This run uses the IHP SG13G2 PDK with a modified .lib file. The gates' delay, capacitance and power values were changed, so the results differ from those of the original IHP SG13G2. The other PDK files (.lef, .gds, wire RC) are unchanged.

`config.mk`:
```
export PLATFORM = ihp-sg13g2
export DESIGN_NAME = add_subtract_seg
export DESIGN_NICKNAME = d
export VERILOG_FILES = /design/src/rtl/add_subtract_pkg.sv /design/src/rtl/seg7_hex_decoder.sv /design/src/rtl/add_subtract_seg.sv
export SDC_FILE = /design/constraint.sdc
export NUM_CORES = 1
export LEC_CHECK = 0
export ABC_AREA = 1
export BUFFER_PORTS_ARGS = -buffer_cell sg13g2_buf_2
export CAP_MARGIN = 15
export CELL_PAD_IN_SITES_DETAIL_PLACEMENT = 0
export CELL_PAD_IN_SITES_GLOBAL_PLACEMENT = 2
export CORE_MARGIN = 20
export CORE_UTILIZATION = 31
export CTS_CLUSTER_DIAMETER = 40
export DETAILED_ROUTE_END_ITERATION = 8
export LIB_FILES = /design/modified/sg13g2_stdcell_typ_1p20V_25C.lib
export PLACE_DENSITY_LB_ADDON = 0.25
export RECOVER_POWER = 50
export SYNTH_ARGS = -nofsm -noshare
export SYNTH_HDL_FRONTEND = slang
export SYNTH_SLANG_ARGS = --single-unit
```
`constraint.sdc`:
```
create_clock -name clk -period 1.9 [get_ports clk]
set_clock_uncertainty 0.15 [all_clocks]
set_input_delay 0.19 -clock clk [delete_from_list [all_inputs] [get_ports clk]]
set_output_delay 0.19 -clock clk [all_outputs]
set_load 0.005 [all_outputs]
```
`src/rtl/add_subtract_pkg.sv`:
```
// Shared constants and types for the add/subtract seven-segment block.
package add_subtract_pkg;

    localparam logic OP_ADD = 1'b0;
    localparam logic OP_SUB = 1'b1;

    // Active-high segment patterns, bit order {g,f,e,d,c,b,a}
    localparam logic [6:0] SEG_0     = 7'b0111111;
    localparam logic [6:0] SEG_1     = 7'b0000110;
    localparam logic [6:0] SEG_2     = 7'b1011011;
    localparam logic [6:0] SEG_3     = 7'b1001111;
    localparam logic [6:0] SEG_4     = 7'b1100110;
    localparam logic [6:0] SEG_5     = 7'b1101101;
    localparam logic [6:0] SEG_6     = 7'b1111101;
    localparam logic [6:0] SEG_7     = 7'b0000111;
    localparam logic [6:0] SEG_8     = 7'b1111111;
    localparam logic [6:0] SEG_9     = 7'b1101111;
    localparam logic [6:0] SEG_A     = 7'b1110111;
    localparam logic [6:0] SEG_B     = 7'b1111100;
    localparam logic [6:0] SEG_C     = 7'b0111001;
    localparam logic [6:0] SEG_D     = 7'b1011110;
    localparam logic [6:0] SEG_E     = 7'b1111001;
    localparam logic [6:0] SEG_F     = 7'b1110001;
    localparam logic [6:0] SEG_BLANK = 7'b0000000;

    typedef logic signed [4:0] result_t;

endpackage

```
`src/rtl/seg7_hex_decoder.sv`:
```
// Combinational 4-bit hex value to active-high seven-segment pattern.
module seg7_hex_decoder
    import add_subtract_pkg::*;
(
    input  logic [3:0] i_value,
    output logic [6:0] o_seg
);

    always_comb begin
        o_seg = SEG_BLANK;
        case (i_value)
            4'h0: o_seg = SEG_0;
            4'h1: o_seg = SEG_1;
            4'h2: o_seg = SEG_2;
            4'h3: o_seg = SEG_3;
            4'h4: o_seg = SEG_4;
            4'h5: o_seg = SEG_5;
            4'h6: o_seg = SEG_6;
            4'h7: o_seg = SEG_7;
            4'h8: o_seg = SEG_8;
            4'h9: o_seg = SEG_9;
            4'hA: o_seg = SEG_A;
            4'hB: o_seg = SEG_B;
            4'hC: o_seg = SEG_C;
            4'hD: o_seg = SEG_D;
            4'hE: o_seg = SEG_E;
            4'hF: o_seg = SEG_F;
        endcase
    end

endmodule

```
`src/rtl/add_subtract_seg.sv`:
```
// Registered 3-bit add/subtract; magnitude shown as a hex digit, DP marks negative.
module add_subtract_seg
    import add_subtract_pkg::*;
(
    input  logic       clk,
    input  logic       rst,
    input  logic [2:0] A,
    input  logic [2:0] B,
    input  logic       O,
    output logic [6:0] S,
    output logic       DP,
    output logic [4:0] res
);

    logic [4:0] w_a_ext;
    logic [4:0] w_b_ext;
    result_t    w_sum;
    logic       w_neg;
    logic [4:0] w_abs;
    logic [3:0] w_mag;
    logic [6:0] w_seg;

    logic [6:0] r_seg;
    logic       r_dp;
    result_t    r_res;

    always_comb begin
        w_a_ext = {2'b00, A};
        w_b_ext = {2'b00, B};
        w_sum   = (O == OP_SUB) ? result_t'(w_a_ext - w_b_ext) : result_t'(w_a_ext + w_b_ext);
        // A zero result has a clear sign bit, so negative zero cannot occur
        w_neg   = w_sum[4];
        w_abs   = w_neg ? (5'd0 - w_sum) : w_sum;
        w_mag   = w_abs[3:0];
    end

    seg7_hex_decoder u_dec (
        .i_value (w_mag),
        .o_seg   (w_seg)
    );

    always_ff @(posedge clk) begin
        if (rst) begin
            r_seg <= SEG_BLANK;
            r_dp  <= 1'b0;
            r_res <= '0;
        end else begin
            r_seg <= w_seg;
            r_dp  <= w_neg;
            r_res <= w_sum;
        end
    end

    assign S   = r_seg;
    assign DP  = r_dp;
    assign res = r_res;

endmodule

```
`ihp-sg13g2_excerpts/config.mk`:
```
# Excerpt of ihp-sg13g2/config.mk
# A value set with ?= is a default, which the design's own settings replace.
export DONT_USE_CELLS += \
sg13g2_lgcp_1 \
sg13g2_sighold \
sg13g2_slgcp_1 \
sg13g2_dfrbp_2
export IO_PLACER_V ?= Metal2
export IO_PLACER_H ?= Metal3
export CORE_MARGIN ?= 17.5
export PLACE_DENSITY ?= 0.65
export MIN_ROUTING_LAYER    ?= Metal2
export MAX_ROUTING_LAYER    ?= Metal5
```
`ihp-sg13g2_excerpts/tech.lef`:
```
# Excerpt of ihp-sg13g2/lef/sg13g2_tech.lef
LAYER Metal1
  TYPE ROUTING ;
  DIRECTION HORIZONTAL ;
  PITCH 0.42 ;
  WIDTH 0.16 ;
END Metal1
LAYER Metal2
  TYPE ROUTING ;
  DIRECTION VERTICAL ;
  PITCH 0.48 ;
  WIDTH 0.20 ;
END Metal2
LAYER Metal3
  TYPE ROUTING ;
  DIRECTION HORIZONTAL ;
  PITCH 0.42 ;
  WIDTH 0.20 ;
END Metal3
LAYER Metal4
  TYPE ROUTING ;
  DIRECTION VERTICAL ;
  PITCH 0.48 ;
  WIDTH 0.20 ;
END Metal4
LAYER Metal5
  TYPE ROUTING ;
  DIRECTION HORIZONTAL ;
  PITCH 0.42 ;
  WIDTH 0.20 ;
END Metal5
# Excerpt of ihp-sg13g2/lef/sg13g2_stdcell.lef
SITE CoreSite
  CLASS CORE ;
  SIZE 0.48 BY 3.78 ;
END CoreSite
```
`ihp-sg13g2_excerpts/setRC.tcl`:
```
# Excerpt of ihp-sg13g2/setRC.tcl
# Resistance in kohm and capacitance in pF, per um of wire. Final timing uses extracted values instead.
set_layer_rc -layer Metal2 -resistance 2.53519E-03 -capacitance 1.69121E-04
set_layer_rc -layer Metal3 -resistance 1.54329E-03 -capacitance 1.82832E-04
set_layer_rc -layer Metal4 -resistance 6.31424E-04 -capacitance 1.66454E-04
set_layer_rc -layer Metal5 -resistance 6.84051E-04 -capacitance 8.57431E-05
set_wire_rc -signal -resistance 2.07259E-03 -capacitance 1.73072E-04
set_wire_rc -clock -resistance 2.48603E-03 -capacitance 1.44812E-04
```
`ihp-sg13g2_excerpts/modified/cells.lib`:
```
/* Modified .lib (not the original IHP SG13G2 values) */
/* An excerpt, not the whole library; the values are the modified ones that the flow read. Cells:
   for some kinds of gate, the type with the most instances after synthesis of the first run. Some
   cells of the worst setup path after layout of the first run are included. Delay tables are given
   for some arcs of that path, cut to the rows and columns near its slews and loads. Of an arc's
   conditions, only those that set its delay on the path are kept. Further tables are examples, with
   their first few index points only. Other cells, attributes and tables are omitted. */
/* /design/modified/sg13g2_stdcell_typ_1p20V_25C.lib (modified) */
library (sg13g2_stdcell_typ_1p20V_25C) {
  delay_model : table_lookup;
  capacitive_load_unit (1,pf);
  leakage_power_unit : "1pW";
  time_unit : "1ns";
  voltage_unit : "1V";
  nom_voltage : 1.2;
  power_lut_template (POWER_7x7ds1) {
    variable_1 : input_transition_time;
    variable_2 : total_output_net_capacitance;
  }
  lu_table_template (TIMING_DELAY_7x7ds1) {
    variable_1 : input_net_transition;
    variable_2 : total_output_net_capacitance;
  }
  power_lut_template (passive_POWER_7x1ds1) {
    variable_1 : input_transition_time;
  }
  cell (sg13g2_a21oi_1) {
    area : 9.072;
    cell_leakage_power : 214.072;
    pin (Y) {
      direction : "output";
      function : "!((A1*A2)+B1)";
      max_capacitance : 0.3;
      timing () {
        related_pin : "A1";
        timing_sense : negative_unate;
        timing_type : combinational;
        cell_rise (TIMING_DELAY_7x7ds1) {
          index_1 ("0.0186, 0.0966");
          index_2 ("0.001, 0.0234, 0.039");
          values ( \
            "0.0548849, 0.209083, 0.314421", \
            "0.0849979, 0.24706, 0.352894" \
          );
        }
      }
    }
    pin (A1) {
      direction : "input";
      capacitance : 0.00379754;
    }
    pin (A2) {
      direction : "input";
      capacitance : 0.00384236;
    }
    pin (B1) {
      direction : "input";
      capacitance : 0.00362665;
    }
  }
  cell (sg13g2_buf_1) {
    area : 7.2576;
    cell_leakage_power : 207.396;
    pin (X) {
      direction : "output";
      function : "A";
      max_capacitance : 0.3;
    }
    pin (A) {
      direction : "input";
      capacitance : 0.00314611;
    }
  }
  cell (sg13g2_buf_2) {
    area : 9.072;
    pin (X) {
      direction : "output";
      function : "A";
      max_capacitance : 0.6;
      timing () {
        related_pin : "A";
        timing_sense : positive_unate;
        timing_type : combinational;
        cell_fall (TIMING_DELAY_7x7ds1) {
          index_1 ("0.0186, 0.0966, 0.174");
          index_2 ("0.001, 0.0468");
          values ( \
            "0.0512801, 0.102957", \
            "0.0817561, 0.134525", \
            "0.101793, 0.156162" \
          );
        }
      }
    }
    pin (A) {
      direction : "input";
      capacitance : 0.00364077;
    }
  }
  cell (sg13g2_dfrbpq_1) {
    area : 48.9888;
    cell_leakage_power : 627.935;
    pin (Q) {
      direction : "output";
      function : "IQ";
      max_capacitance : 0.3;
      timing () {
        related_pin : "CLK";
        timing_sense : non_unate;
        timing_type : rising_edge;
        cell_rise (TIMING_DELAY_7x7ds1) {
          index_1 ("0.0186, 0.0966, 0.174");
          index_2 ("0.001, 0.0234, 0.039");
          values ( \
            "0.168817, 0.23928, 0.286062", \
            "0.209394, 0.280478, 0.327385", \
            "0.237116, 0.30807, 0.354965" \
          );
        }
      }
    }
    pin (CLK) {
      direction : "input";
      capacitance : 0.0034898;
      internal_power () {
        rise_power (passive_POWER_7x1ds1) {
          index_1 ("0.0186, 0.0966, 0.174");
          values ( \
            "0.0104945, 0.0101275, 0.0101526" \
          );
        }
      }
    }
    pin (D) {
      direction : "input";
      capacitance : 0.00178872;
    }
    pin (RESET_B) {
      direction : "input";
      capacitance : 0.00640919;
    }
    ff (IQ,IQN) {
      clear : "RESET_B'";
      clocked_on : "CLK";
      next_state : "D";
    }
  }
  cell (sg13g2_inv_1) {
    area : 5.4432;
    cell_leakage_power : 105.845;
    pin (Y) {
      direction : "output";
      function : "!(A)";
      max_capacitance : 0.3;
      timing () {
        related_pin : "A";
        timing_sense : negative_unate;
        timing_type : combinational;
        cell_rise (TIMING_DELAY_7x7ds1) {
          index_1 ("0.0186, 0.0966, 0.174");
          index_2 ("0.001, 0.0234, 0.039");
          values ( \
            "0.0191252, 0.0789541, 0.119167", \
            "0.0370451, 0.118462, 0.160278", \
            "0.0459971, 0.149758, 0.19645" \
          );
        }
      }
    }
    pin (A) {
      direction : "input";
      capacitance : 0.0026954;
    }
  }
  cell (sg13g2_mux2_1) {
    area : 18.144;
    cell_leakage_power : 298.07;
    pin (X) {
      direction : "output";
      function : "(!S*A0)+(S*A1)";
      max_capacitance : 0.3;
      timing () {
        related_pin : "A0";
        timing_sense : positive_unate;
        timing_type : combinational;
        cell_rise (TIMING_DELAY_7x7ds1) {
          index_1 ("0.0186, 0.0966");
          index_2 ("0.001, 0.0234");
          values ( \
            "0.0676534, 0.128128", \
            "0.0980647, 0.158824" \
          );
        }
      }
    }
    pin (A0) {
      direction : "input";
      capacitance : 0.00250249;
    }
    pin (A1) {
      direction : "input";
      capacitance : 0.00259615;
    }
    pin (S) {
      direction : "input";
      capacitance : 0.00454528;
    }
  }
  cell (sg13g2_nand2_1) {
    area : 7.2576;
    cell_leakage_power : 119.431;
    pin (Y) {
      direction : "output";
      function : "!(A*B)";
      max_capacitance : 0.3;
      timing () {
        related_pin : "A";
        timing_sense : negative_unate;
        timing_type : combinational;
        cell_rise (TIMING_DELAY_7x7ds1) {
          index_1 ("0.0186, 0.0966, 0.174");
          index_2 ("0.001, 0.0234, 0.039");
          values ( \
            "0.0283975, 0.108575, 0.16262", \
            "0.054632, 0.161891, 0.217864", \
            "0.0677241, 0.204135, 0.266792" \
          );
        }
      }
    }
    pin (A) {
      direction : "input";
      capacitance : 0.00369399;
    }
    pin (B) {
      direction : "input";
      capacitance : 0.00381199;
    }
  }
  cell (sg13g2_nor2_1) {
    area : 7.2576;
    cell_leakage_power : 118.581;
    pin (Y) {
      direction : "output";
      function : "!(A+B)";
      max_capacitance : 0.3;
      timing () {
        related_pin : "B";
        timing_sense : negative_unate;
        timing_type : combinational;
        cell_rise (TIMING_DELAY_7x7ds1) {
          index_1 ("0.0186, 0.0966");
          index_2 ("0.001, 0.0234");
          values ( \
            "0.0379248, 0.179636", \
            "0.0624006, 0.217411" \
          );
        }
      }
      internal_power () {
        related_pin : "B";
        rise_power (POWER_7x7ds1) {
          index_1 ("0.0186, 0.0966, 0.174");
          index_2 ("0.001, 0.0234, 0.039");
          values ( \
            "0.00218997, 0.00259958, 0.00260204", \
            "0.00210819, 0.00235125, 0.00238608", \
            "0.00225926, 0.00232957, 0.00234823" \
          );
        }
      }
    }
    pin (A) {
      direction : "input";
      capacitance : 0.00413532;
    }
    pin (B) {
      direction : "input";
      capacitance : 0.00396992;
    }
  }
  cell (sg13g2_nor3_1) {
    area : 9.072;
    pin (Y) {
      direction : "output";
      function : "!(A+B+C)";
      max_capacitance : 0.3;
      timing () {
        related_pin : "C";
        timing_sense : negative_unate;
        timing_type : combinational;
        cell_fall (TIMING_DELAY_7x7ds1) {
          index_1 ("0.0966, 0.174, 0.3294");
          index_2 ("0.001, 0.0234, 0.039");
          values ( \
            "0.050743, 0.127804, 0.166574", \
            "0.063997, 0.164552, 0.210087", \
            "0.0804622, 0.219243, 0.278068" \
          );
        }
      }
    }
    pin (A) {
      direction : "input";
      capacitance : 0.00409493;
    }
    pin (B) {
      direction : "input";
      capacitance : 0.00411027;
    }
    pin (C) {
      direction : "input";
      capacitance : 0.00394231;
    }
  }
  cell (sg13g2_o21ai_1) {
    area : 9.072;
    cell_leakage_power : 158.3;
    pin (Y) {
      direction : "output";
      function : "!((A1+A2)*B1)";
      max_capacitance : 0.3;
      timing () {
        related_pin : "A1";
        timing_sense : negative_unate;
        timing_type : combinational;
        cell_rise (TIMING_DELAY_7x7ds1) {
          index_1 ("0.0186, 0.0966, 0.174");
          index_2 ("0.001, 0.0234, 0.039");
          values ( \
            "0.0802098, 0.268352, 0.397181", \
            "0.114418, 0.307238, 0.436406", \
            "0.136661, 0.340518, 0.470159" \
          );
        }
      }
    }
    pin (A1) {
      direction : "input";
      capacitance : 0.00424815;
    }
    pin (A2) {
      direction : "input";
      capacitance : 0.00420916;
    }
    pin (B1) {
      direction : "input";
      capacitance : 0.00404413;
    }
  }
  cell (sg13g2_tiehi) {
    area : 7.2576;
    cell_leakage_power : 124.842;
    pin (L_HI) {
      direction : "output";
      function : "1";
    }
  }
  cell (sg13g2_xnor2_1) {
    area : 14.5152;
    cell_leakage_power : 253.197;
    pin (Y) {
      direction : "output";
      function : "!(A^B)";
      max_capacitance : 0.3;
      timing () {
        related_pin : "A";
        timing_sense : positive_unate;
        timing_type : combinational;
        when : "B";
        cell_fall (TIMING_DELAY_7x7ds1) {
          index_1 ("0.0186, 0.0966");
          index_2 ("0.001, 0.0234, 0.039");
          values ( \
            "0.0598021, 0.141078, 0.195071", \
            "0.0896566, 0.171103, 0.225221" \
          );
        }
      }
      internal_power () {
        related_pin : "B";
        rise_power (POWER_7x7ds1) {
          index_1 ("0.0186, 0.0966");
          index_2 ("0.001, 0.0234");
          values ( \
            "0.00811375, 0.00808003", \
            "0.00776982, 0.00793062" \
          );
        }
      }
    }
    pin (A) {
      direction : "input";
      capacitance : 0.00742076;
    }
    pin (B) {
      direction : "input";
      capacitance : 0.00671657;
    }
  }
}
```
The following results are with the modified .lib, not the original.
# Word-level counts from Yosys, hierarchy flattened
# Memories as Yosys holds them, arrays and structs flattened. A register that Yosys moved wholly into a read port is not among the register bits.
# Index checks and enable logic that the tools add are counted.
[totals]
ff_bits = 6
mem_bits_ro = 112
inputBits = 9
output_inout_bits = 13
wordCells = 8
n_memories = 1
[memory_table]
columns = ["name", "words", "width", "rd", "rd_clocked_by_memory_dff", "wr", "line", "text"]
rows = [
  ["(name not given)", 16, 7, 1, 1, 0, "seg7_hex_decoder.sv:11", "case (i_value)"],
]
[classes]
add_sub_neg = 3
muxes = 2
[op_table]
columns = ["op", "count"]
rows = [
  ["$mux W5", 1],
  ["$add A3 B3 Y4", 1],
  ["$mux W4", 1],
  ["$sub A1 B4 Y4 const A", 1],
  ["$sub A3 B3 Y4", 1],
]

# Depth between registers and ports, before layout
# Gate-level depths: netlist of the first run.
[depth]
ltp_word = 4
mapped_depth = 12
ltp_nobuf = 12

# Cells and area by module
# A second synthesis of the first run with hierarchy kept.
[unflattened]
hier_cells = 104
area_unflattened_um2 = 1446.0
[modules_own_cells]
columns = ["mod", "instances", "cells_per_inst", "area_each_um2"]
rows = [
  ["add_subtract_seg", 1, 64, 1106.8],
  ["seg7_hex_decoder", 1, 40, 339.3],
]

# Least setup slack after synthesis of the first run
# OpenSTA, ideal clock, no wires.
[synth_timing]
path_type = "input -> register"
startpoint = "in A[0]"
endpoint = "reg r_seg[1], in the netlist S[1]"
t_arrival_ns = 1.378
required_ns = 1.614
path_slack_ns = 0.237
cell_stages = 12
n_path_buf = 0
cell_sequence = "inv_1 nand2_2 mux2_1 xnor2_1 nand2_2 nand2_2 xnor2_1 nand2_2 nor2_2 nor2_1 nor2_2 nor2_1"
[synth_via]
elab_chain_len = 4
[synth_lines]
columns = ["element", "line", "text"]
rows = [
  ["start: declaration", "add_subtract_seg.sv:7", "input logic [2:0] A,"],
  ["$add A3 B3 Y4 or $sub A3 B3 Y4 (tied branches)", "add_subtract_seg.sv:30", "w_sum = (O == OP_SUB) ? result_t'(w_a_ext - w_b_ext) : result_t'(w_a_ext + w_b_ext);"],
  ["$mux W5 (*)", "add_subtract_seg.sv:30", ""],
  ["$sub A1 B4 Y4", "add_subtract_seg.sv:33", "w_abs = w_neg ? (5'd0 - w_sum) : w_sum;"],
  ["$mux W4 (*)", "add_subtract_seg.sv:33", ""],
  ["end: declaration", "add_subtract_seg.sv:23", "logic [6:0] r_seg;"],
]
# Mark *: on every way between the ends. The rest lies on a longest branch, timed or not.
# A chain may end at the register's enable or synchronous reset.

# Worst setup path after layout of the first run
[layout_timing]
startpoint = "in A[1]"
endpoint = "reg r_seg[6], in the netlist S[6]"
# The elaborated chain is that of the path after synthesis.

# Cells and area after synthesis of the first run, for the excerpt's cell types
[synth_cell_usage]
columns = ["cell_type", "count", "area_um2"]
rows = [
  ["nor2_1", 31, 225.0],
  ["inv_1", 13, 70.8],
  ["dfrbpq_1", 12, 587.9],
  ["xnor2_1", 7, 101.6],
  ["nor3_1", 7, 63.5],
  ["nand2_1", 6, 43.5],
  ["a21oi_1", 5, 45.4],
  ["o21ai_1", 3, 27.2],
  ["buf_1", 2, 14.5],
  ["mux2_1", 1, 18.1],
  ["tiehi", 1, 7.3],
  ["other types (7)", 14, 161.5],
  ["all cells", 102, 1366.2],
]

# Cell delays on the worst setup path of the routed design of the first run
# Extracted parasitics: loads include the wires, and delays are computed at the effective capacitance, not at the whole load.
[layout_path_start]
path_type = "input -> register"
input_arrival_ns = 0.1900
[layout_arcs]
columns = ["cell_type", "pins", "edges", "input_wire_delay_ns", "input_transition_ns", "fanout", "load_cap_pF", "cell_delay_ns", "t_out_ns"]
rows = [
  ["buf_2", "A -> X", "fall -> fall", 0.0000, 0.0001, 4, 0.0224, 0.0680, 0.2580],
  ["xnor2_1", "A -> Y", "fall -> fall", 0.0002, 0.0383, 2, 0.0126, 0.1094, 0.3676],
  ["nor2_1", "B -> Y", "fall -> rise", 0.0001, 0.0764, 2, 0.0122, 0.1319, 0.4995],
  ["nor3_1", "C -> Y", "rise -> fall", 0.0001, 0.1300, 1, 0.0058, 0.0750, 0.5746],
  ["nor2_1", "B -> Y", "fall -> rise", 0.0001, 0.0493, 2, 0.0149, 0.1388, 0.7134],
  ["xnor2_1", "B -> Y", "rise -> rise", 0.0001, 0.1493, 3, 0.0183, 0.1722, 0.8858],
  ["xnor2_1", "B -> Y", "rise -> rise", 0.0002, 0.1576, 7, 0.0369, 0.2704, 1.1564],
  ["nor2_1", "B -> Y", "rise -> fall", 0.0001, 0.2751, 2, 0.0096, 0.1193, 1.2758],
  ["nor3_1", "B -> Y", "fall -> rise", 0.0001, 0.0866, 1, 0.0054, 0.1420, 1.4180],
  ["nor2_1", "B -> Y", "rise -> fall", 0.0000, 0.1156, 1, 0.0043, 0.0623, 1.4803],
  ["nor2_1", "B -> Y", "fall -> rise", 0.0000, 0.0407, 1, 0.0044, 0.0666, 1.5469],
]
[layout_path_end]
t_arrival_ns = 1.5470
required_ns = 1.7614
path_slack_ns = 0.2145

The following results are with the modified .lib, not the original.
==> results.py, run 1 <==
metrics = {
    "placement": {
        "dp_hpwl_um": 2070,
        "routabilityCongestion": 0.498,
        "port_buffers": 21,
    },
    "pwr": {
        "internal-power_w": 0.000456,
        "p_leak_nw": 302,
        "p_switching_w": 0.000176,
        "swShare": 0.278,
        "vdd_drop_max_mv": 1.72,
        "power.density_mw_per_mm2": 382,
        "combPwrFrac": 0.280,
        "seqPwrFrac": 0.585,
        "clockPowerShare": 0.135,
    },
    "route": {
        "drcViolationCount": 0,
        "drtAntennaViolNets": 0,
        "wirelength_um": 2390,
        "wl_per_cell_um": 17.3,
        "via_per_inst": 4.52,
        "route.vias.total": 624,
        "dr.pass1.iters": 2,
        "first_iter_violations": 28,
    },
    "grt": {
        "grt_max_degree": 9,
        "grt_antenna_before_repair": 0,
        "grt_pass1_wl_um": 3940,
        "grt_pass1_vias": 699,
        "grt_overflow_total": 0,
        "grt_usage": 0.0325,
    },
    "floorplanning": {
        "dieWidth_um": 106,
        "core_area_mm2": 0.00398,
        "die_h_um": 106,
        "tapCellCount": 0,
        "dieArea_mm2": 0.0113,
        "floorplan.rows": 16,
        "io_pins": 22,
        "initial_core_util": 0.344,
    },
    "sta": {
        "max_clock_freq_mhz": 593,
        "rsz0062_at_grt": "false",
        "slew_headroom": 0.890,
        "drv_slew": 0,
        "worst_pin_slew_ns": 0.275,
        "finalSetupTns_ns": 0,
        "hold_viol": 0,
        "drv_fanout": 0,
        "period_needed_ns": 1.69,
        "period_share": 0.887,
        "setup_viol": 0,
        "holdWs_ns": 0.0399,
    },
    "synthesis": {
        "synth_top_area_share": 0.430,
        "yosys.area.top_type": "dfrbpq_1",
        "synth_area_mm2": 0.00137,
        "synth_area_leaders": "dfrbpq_1 (43%), nor2_1 (16%), xnor2_1 (7.4%)",
        "synth_most_common_cell": "nor2_1",
        "yosysWarnings": 1,
        "ys_types": 18,
        "post_synth_most_frequent_cells": "nor2_1 (31), inv_1 (13), dfrbpq_1 (12)",
        "synth-seq-cells": 12,
        "synth.avg_cell_area_um2": 13.4,
        "yosysSeqAreaShare": 0.430,
        "syn-instance-count": 102,
        "synth_flop_cell": "dfrbpq_1",
    },
    "clock_network": {
        "cts_buffers": 3,
        "post_cts_resized": 0,
        "cts_max_path_buffers": 2,
        "cts_tree": "done",
        "cts_sinks": 12,
        "cts_setup_buffers": 0,
        "clkTransAtPathRegs_ns": 0.06,
        "cts-hold-fix-buffers": 0,
        "cts_root_buf": "buf_2",
        "ctsHtreeMaxLevel": 1,
    },
    "layout": {
        "diodes": 0,
        "area_delta_synth_final_pct": 21.1,
        "layout-drive-gt1-share": 0.159,
        "nFillCells": 274,
        "fin_nets": 149,
    },
    "critical_path": {
        "cp-start-kind": "primary input",
        "critPathMaxStageDelay_ns": 0.27,
        "worstPathCellList": "buf_2 -> xnor2_1 -> nor2_1 -> nor3_1 -> nor2_1 -> xnor2_1 -> xnor2_1 -> nor2_1 -> nor3_1 -> nor2_1 -> nor2_1",
        "crit_top_cell": "nor2_1",
        "cp.arrival_ns": 1.55,
        "critical_path_class": "in -> reg",
        "endpoint_kind": "flip-flop",
        "cp_max_fo": 7,
        "cp.required_ns": 1.76,
        "cp_slowest_cell": "xnor2_1",
    },
    "run": {
        "cap_violations": 0,
    },
    "status": {
        "status": "finished, final reports clean",
    },
    "worst_hold_path": {
        "min_path_type": "in -> reg",
    },
}
## stage by stage
stage	total power, W	std cells	utilization	area (µm²)	worst slack, ns
after global placement	0.000561	135	0.413	1640	0.0742
after CTS	0.000647	138	0.420	1670	0.202
after floorplan	0.000500	113	-	1450	0.237
after global routing	0.000670	138	0.416	1650	0.0346
after detailed placement	0.000561	135	0.413	1640	0.0381
final	0.000632	138	0.416	1650	0.214
## layout by cell type, fill, tap and decap left out, drive strengths merged
cell and count:
nor2 33, buf 27, inv 13, dfrbpq 12
tiehi 12, nand2 10, nor3 8, xnor2 7
a21oi 5, o21ai 3, nor2b 3, xor2 2
mux2 1, a221oi 1, nand3 1
## cell type report
class / count / area [µm²] / share of cell area
Clock buffer: 3 / 27.2 / 0.0164
Multi-Input combinational cell: 74 / 686 / 0.414
Tie cell: 12 / 87.1 / 0.0526
Sequential cell: 12 / 588 / 0.355
Timing Repair Buffer: 24 / 196 / 0.118
Inverter: 13 / 70.8 / 0.0428
## worst paths after layout
path | start | to | slack (ns) | cells after the start
worst min-delay path | rst | res[1] | 0.04 | 2
worst max-delay path | A[1] | S[6] | 0.21 | 11
## cell families after synthesis
group	Yosys count	synth area share
compound gates	9	0.0637
xor+xnor	9	0.0956
buf+inv	15	0.0624
flops	12	0.430
mux	1	0.0133
other cells	1	0.00531
simple gates	55	0.329
## routing by layer
layer / vias to the layer above / global-route usage / wire [µm]
Metal5: - / 0 / 0
Metal4: 0 / 0 / 0
Metal3: 0 / 0.0492 / 1080
Metal2: 240 / 0.0857 / 1310
Metal1: 384 / - / -
## sequential cells by signal, summed over array words and instances, names as in the netlist
name / cells
res: 4
DP: 1
S: 7
## power groups by stage
stage | combinational (W) | sequential (W) | clock [W]
floorplan | 0.000124 | 0.000377 | 0
global placement | 0.000185 | 0.000376 | 0
detailed placement | 0.000185 | 0.000376 | 0
CTS | 0.000186 | 0.000370 | 0.0000907
global route | 0.000202 | 0.000371 | 0.0000977
finish | 0.000177 | 0.000370 | 0.0000853
## critical path, delay by kind of cell
family	cells	cell delay, ns
buffers and inverters	1	0.07
and+or+nand+nor	7	0.73
xor gates and xnor gates	3	0.55
Note: power is estimated with default switching activity, not from simulation.
==> run 2, diff against run 1 <==
==> constraint.sdc (replaced) <==
create_clock -name clk -period 1.9 [get_ports clk]
set_clock_uncertainty 0.15 [all_clocks]
set_input_delay 0.285 -clock clk [delete_from_list [all_inputs] [get_ports clk]]
set_output_delay 0.285 -clock clk [all_outputs]
set_load 0.005 [all_outputs]
The following results are with the modified .lib, not the original.
==> run 2 against run 1 <==
Effect of this change:
- clock-buffer cell count stayed put
- maximum frequency fell by 3.5%
- non-clock buffer count rose by 7
- largest cell class unchanged
- clock power rose by 2%
- hold slack improved by 0.088 ns
- largest power group unchanged
==> results.py, run 2 (synthesis results as in run 1) <==
metrics = {
    "clock_network": {
        "cts_root_buf": "buf_2",
        "cts_buffers": 3,
        "clkTransAtPathRegs_ns": 0.07,
        "post_cts_resized": 0,
        "cts_max_path_buffers": 2,
        "cts_sinks": 12,
        "ctsHtreeMaxLevel": 1,
        "cts-hold-fix-buffers": 0,
        "cts_tree": "done",
    },
    "placement": {
        "routabilityCongestion": 0.508,
        "dp_hpwl_um": 2080,
        "dp_slack_ns": -0.00153,
        "port_buffers": 21,
        "place_area_mm2": 0.00168,
    },
    "route": {
        "first_iter_violations": 46,
        "route.vias.total": 701,
        "dr.pass1.iters": 4,
        "via_per_inst": 4.83,
        "drcViolationCount": 0,
        "drtAntennaViolNets": 0,
        "wl_per_cell_um": 16.6,
        "wirelength_um": 2410,
    },
    "sta": {
        "period_share": 0.919,
        "holdWs_ns": 0.128,
        "timing.final.ws_setup_ns": 0.154,
        "slew_headroom": 0.917,
        "worst_pin_slew_ns": 0.207,
        "finalSetupTns_ns": 0,
        "setup_viol": 0,
        "period_needed_ns": 1.75,
        "rsz0062_at_grt": "false",
        "drv_slew": 0,
        "max_clock_freq_mhz": 573,
        "hold_viol": 0,
        "drv_fanout": 0,
    },
    "grt": {
        "grt_antenna_before_repair": 0,
        "grt_usage": 0.0327,
        "grt_overflow_total": 0,
        "grt_max_degree": 9,
        "grt_pass1_wl_um": 4030,
        "grt_pass1_vias": 747,
    },
    "critical_path": {
        "crit_path_end": "S[0]",
        "cp-start-kind": "primary input",
        "cp_max_fo": 3,
        "endpoint_kind": "flip-flop",
        "critPathTopFamily": "simple AND/OR/NAND/NOR gates",
        "cp_slowest_cell": "xnor2_1",
        "critPathLaunch": "B[0]",
        "crit_top_cell": "nor2_1",
        "critical_path_class": "in -> reg",
        "worstPathCellList": "buf_1 -> nand2_1 -> nor2_1 -> nor3_1 -> nor2_1 -> xnor2_1 -> xnor2_1 -> buf_2 -> nor2_1 -> nor2_1 -> nand2_1 -> nand2_1 -> nor2b_1",
        "cp.arrival_ns": 1.63,
        "critPathMaxStageDelay_ns": 0.19,
        "cp.required_ns": 1.78,
        "cp.depth": 13,
        "crit_buf_inv": 2,
    },
    "layout": {
        "layout_commonest_cell": "nor2_1",
        "stdcell_area_mm2": 0.00170,
        "diodes": 0,
        "layout-drive-gt1-share": 0.145,
        "largest_reg_flops": 7,
        "fin_nets": 156,
        "area_delta_synth_final_pct": 24.7,
        "final_cell_mix": "nor2_1 (31), buf_1 (20), buf_2 (14)",
    },
    "pwr": {
        "power.density_mw_per_mm2": 380,
        "swShare": 0.283,
        "vdd_drop_max_mv": 2.00,
        "p_switching_w": 0.000183,
        "p_leak_nw": 297,
        "combPwrFrac": 0.295,
        "clockPowerShare": 0.134,
        "seqPwrFrac": 0.571,
        "internal-power_w": 0.000464,
        "power_w": 0.000647,
    },
    "floorplanning": {
        "core_area_mm2": 0.00398,
        "dieArea_mm2": 0.0113,
        "floorplan.rows": 16,
        "dieWidth_um": 106,
        "tapCellCount": 0,
        "die_h_um": 106,
        "initial_core_util": 0.344,
        "io_pins": 22,
    },
    "run": {
        "cap_violations": 0,
    },
    "status": {
        "status": "finished, final reports clean",
    },
    "worst_hold_path": {
        "min_path_type": "in -> reg",
    },
}
[run 2: cell count changes in the layout (fill, tap and decap cells not counted)]
cell | before | now
buf_2 | 15 | 14
buf_1 | 12 | 20
[run 2: power by group through the flow]
stage / combinational [W] / sequential (W) / clock (W)
CTS: 0.000193 / 0.000370 / 0.0000913
detailed placement: 0.000192 / 0.000376 / 0
global placement: 0.000193 / 0.000376 / 0
finish: 0.000191 / 0.000370 / 0.0000871
global route: 0.000216 / 0.000370 / 0.0000991
floorplan: 0.000124 / 0.000377 / 0
[run 2: per-stage QoR]
step	utilization	instances
2_1_floorplan	-	113
3_3_place_gp	0.422	140
3_5_place_dp	0.422	140
4_1_cts	0.429	143
5_1_grt	0.428	145
6_report	0.428	145
[run 2: how the worst min path moves through the flow]
stage,cells past startpoint,endpoint,startpoint,slack [ns]
4_1_cts,2,res[1],rst,0.13
2_1_floorplan,0,S[0],S[0],0.30
5_1_grt,2,res[1],rst,0.12
3_5_place_dp,2,res[1],rst,0.29
6_report,2,res[1],rst,0.13
3_3_place_gp,2,res[1],rst,0.29
[run 2: routing by layer]
layer / wire length (µm) / vias to the layer above / global-route usage
Metal1: - / 397 / -
Metal5: 0 / - / 0
Metal4: 18 / 0 / 0
Metal2: 1250 / 298 / 0.0791
Metal3: 1140 / 6 / 0.0547
[run 2: final cells by class]
class	count	area, µm²
inverters	13	70.8
fillers	268	2270
multi-input cells	74	686
flip-flops and latches	12	588
clock buffers	3	27.2
repair buffers	31	245
tie cells	12	87.1
[run 2: repair_timing]
item / CTS / global route
setup buffers: 0 / 2
endpoints found under the setup margin: 0 / 2
hold endpoints to repair: 0 / 0
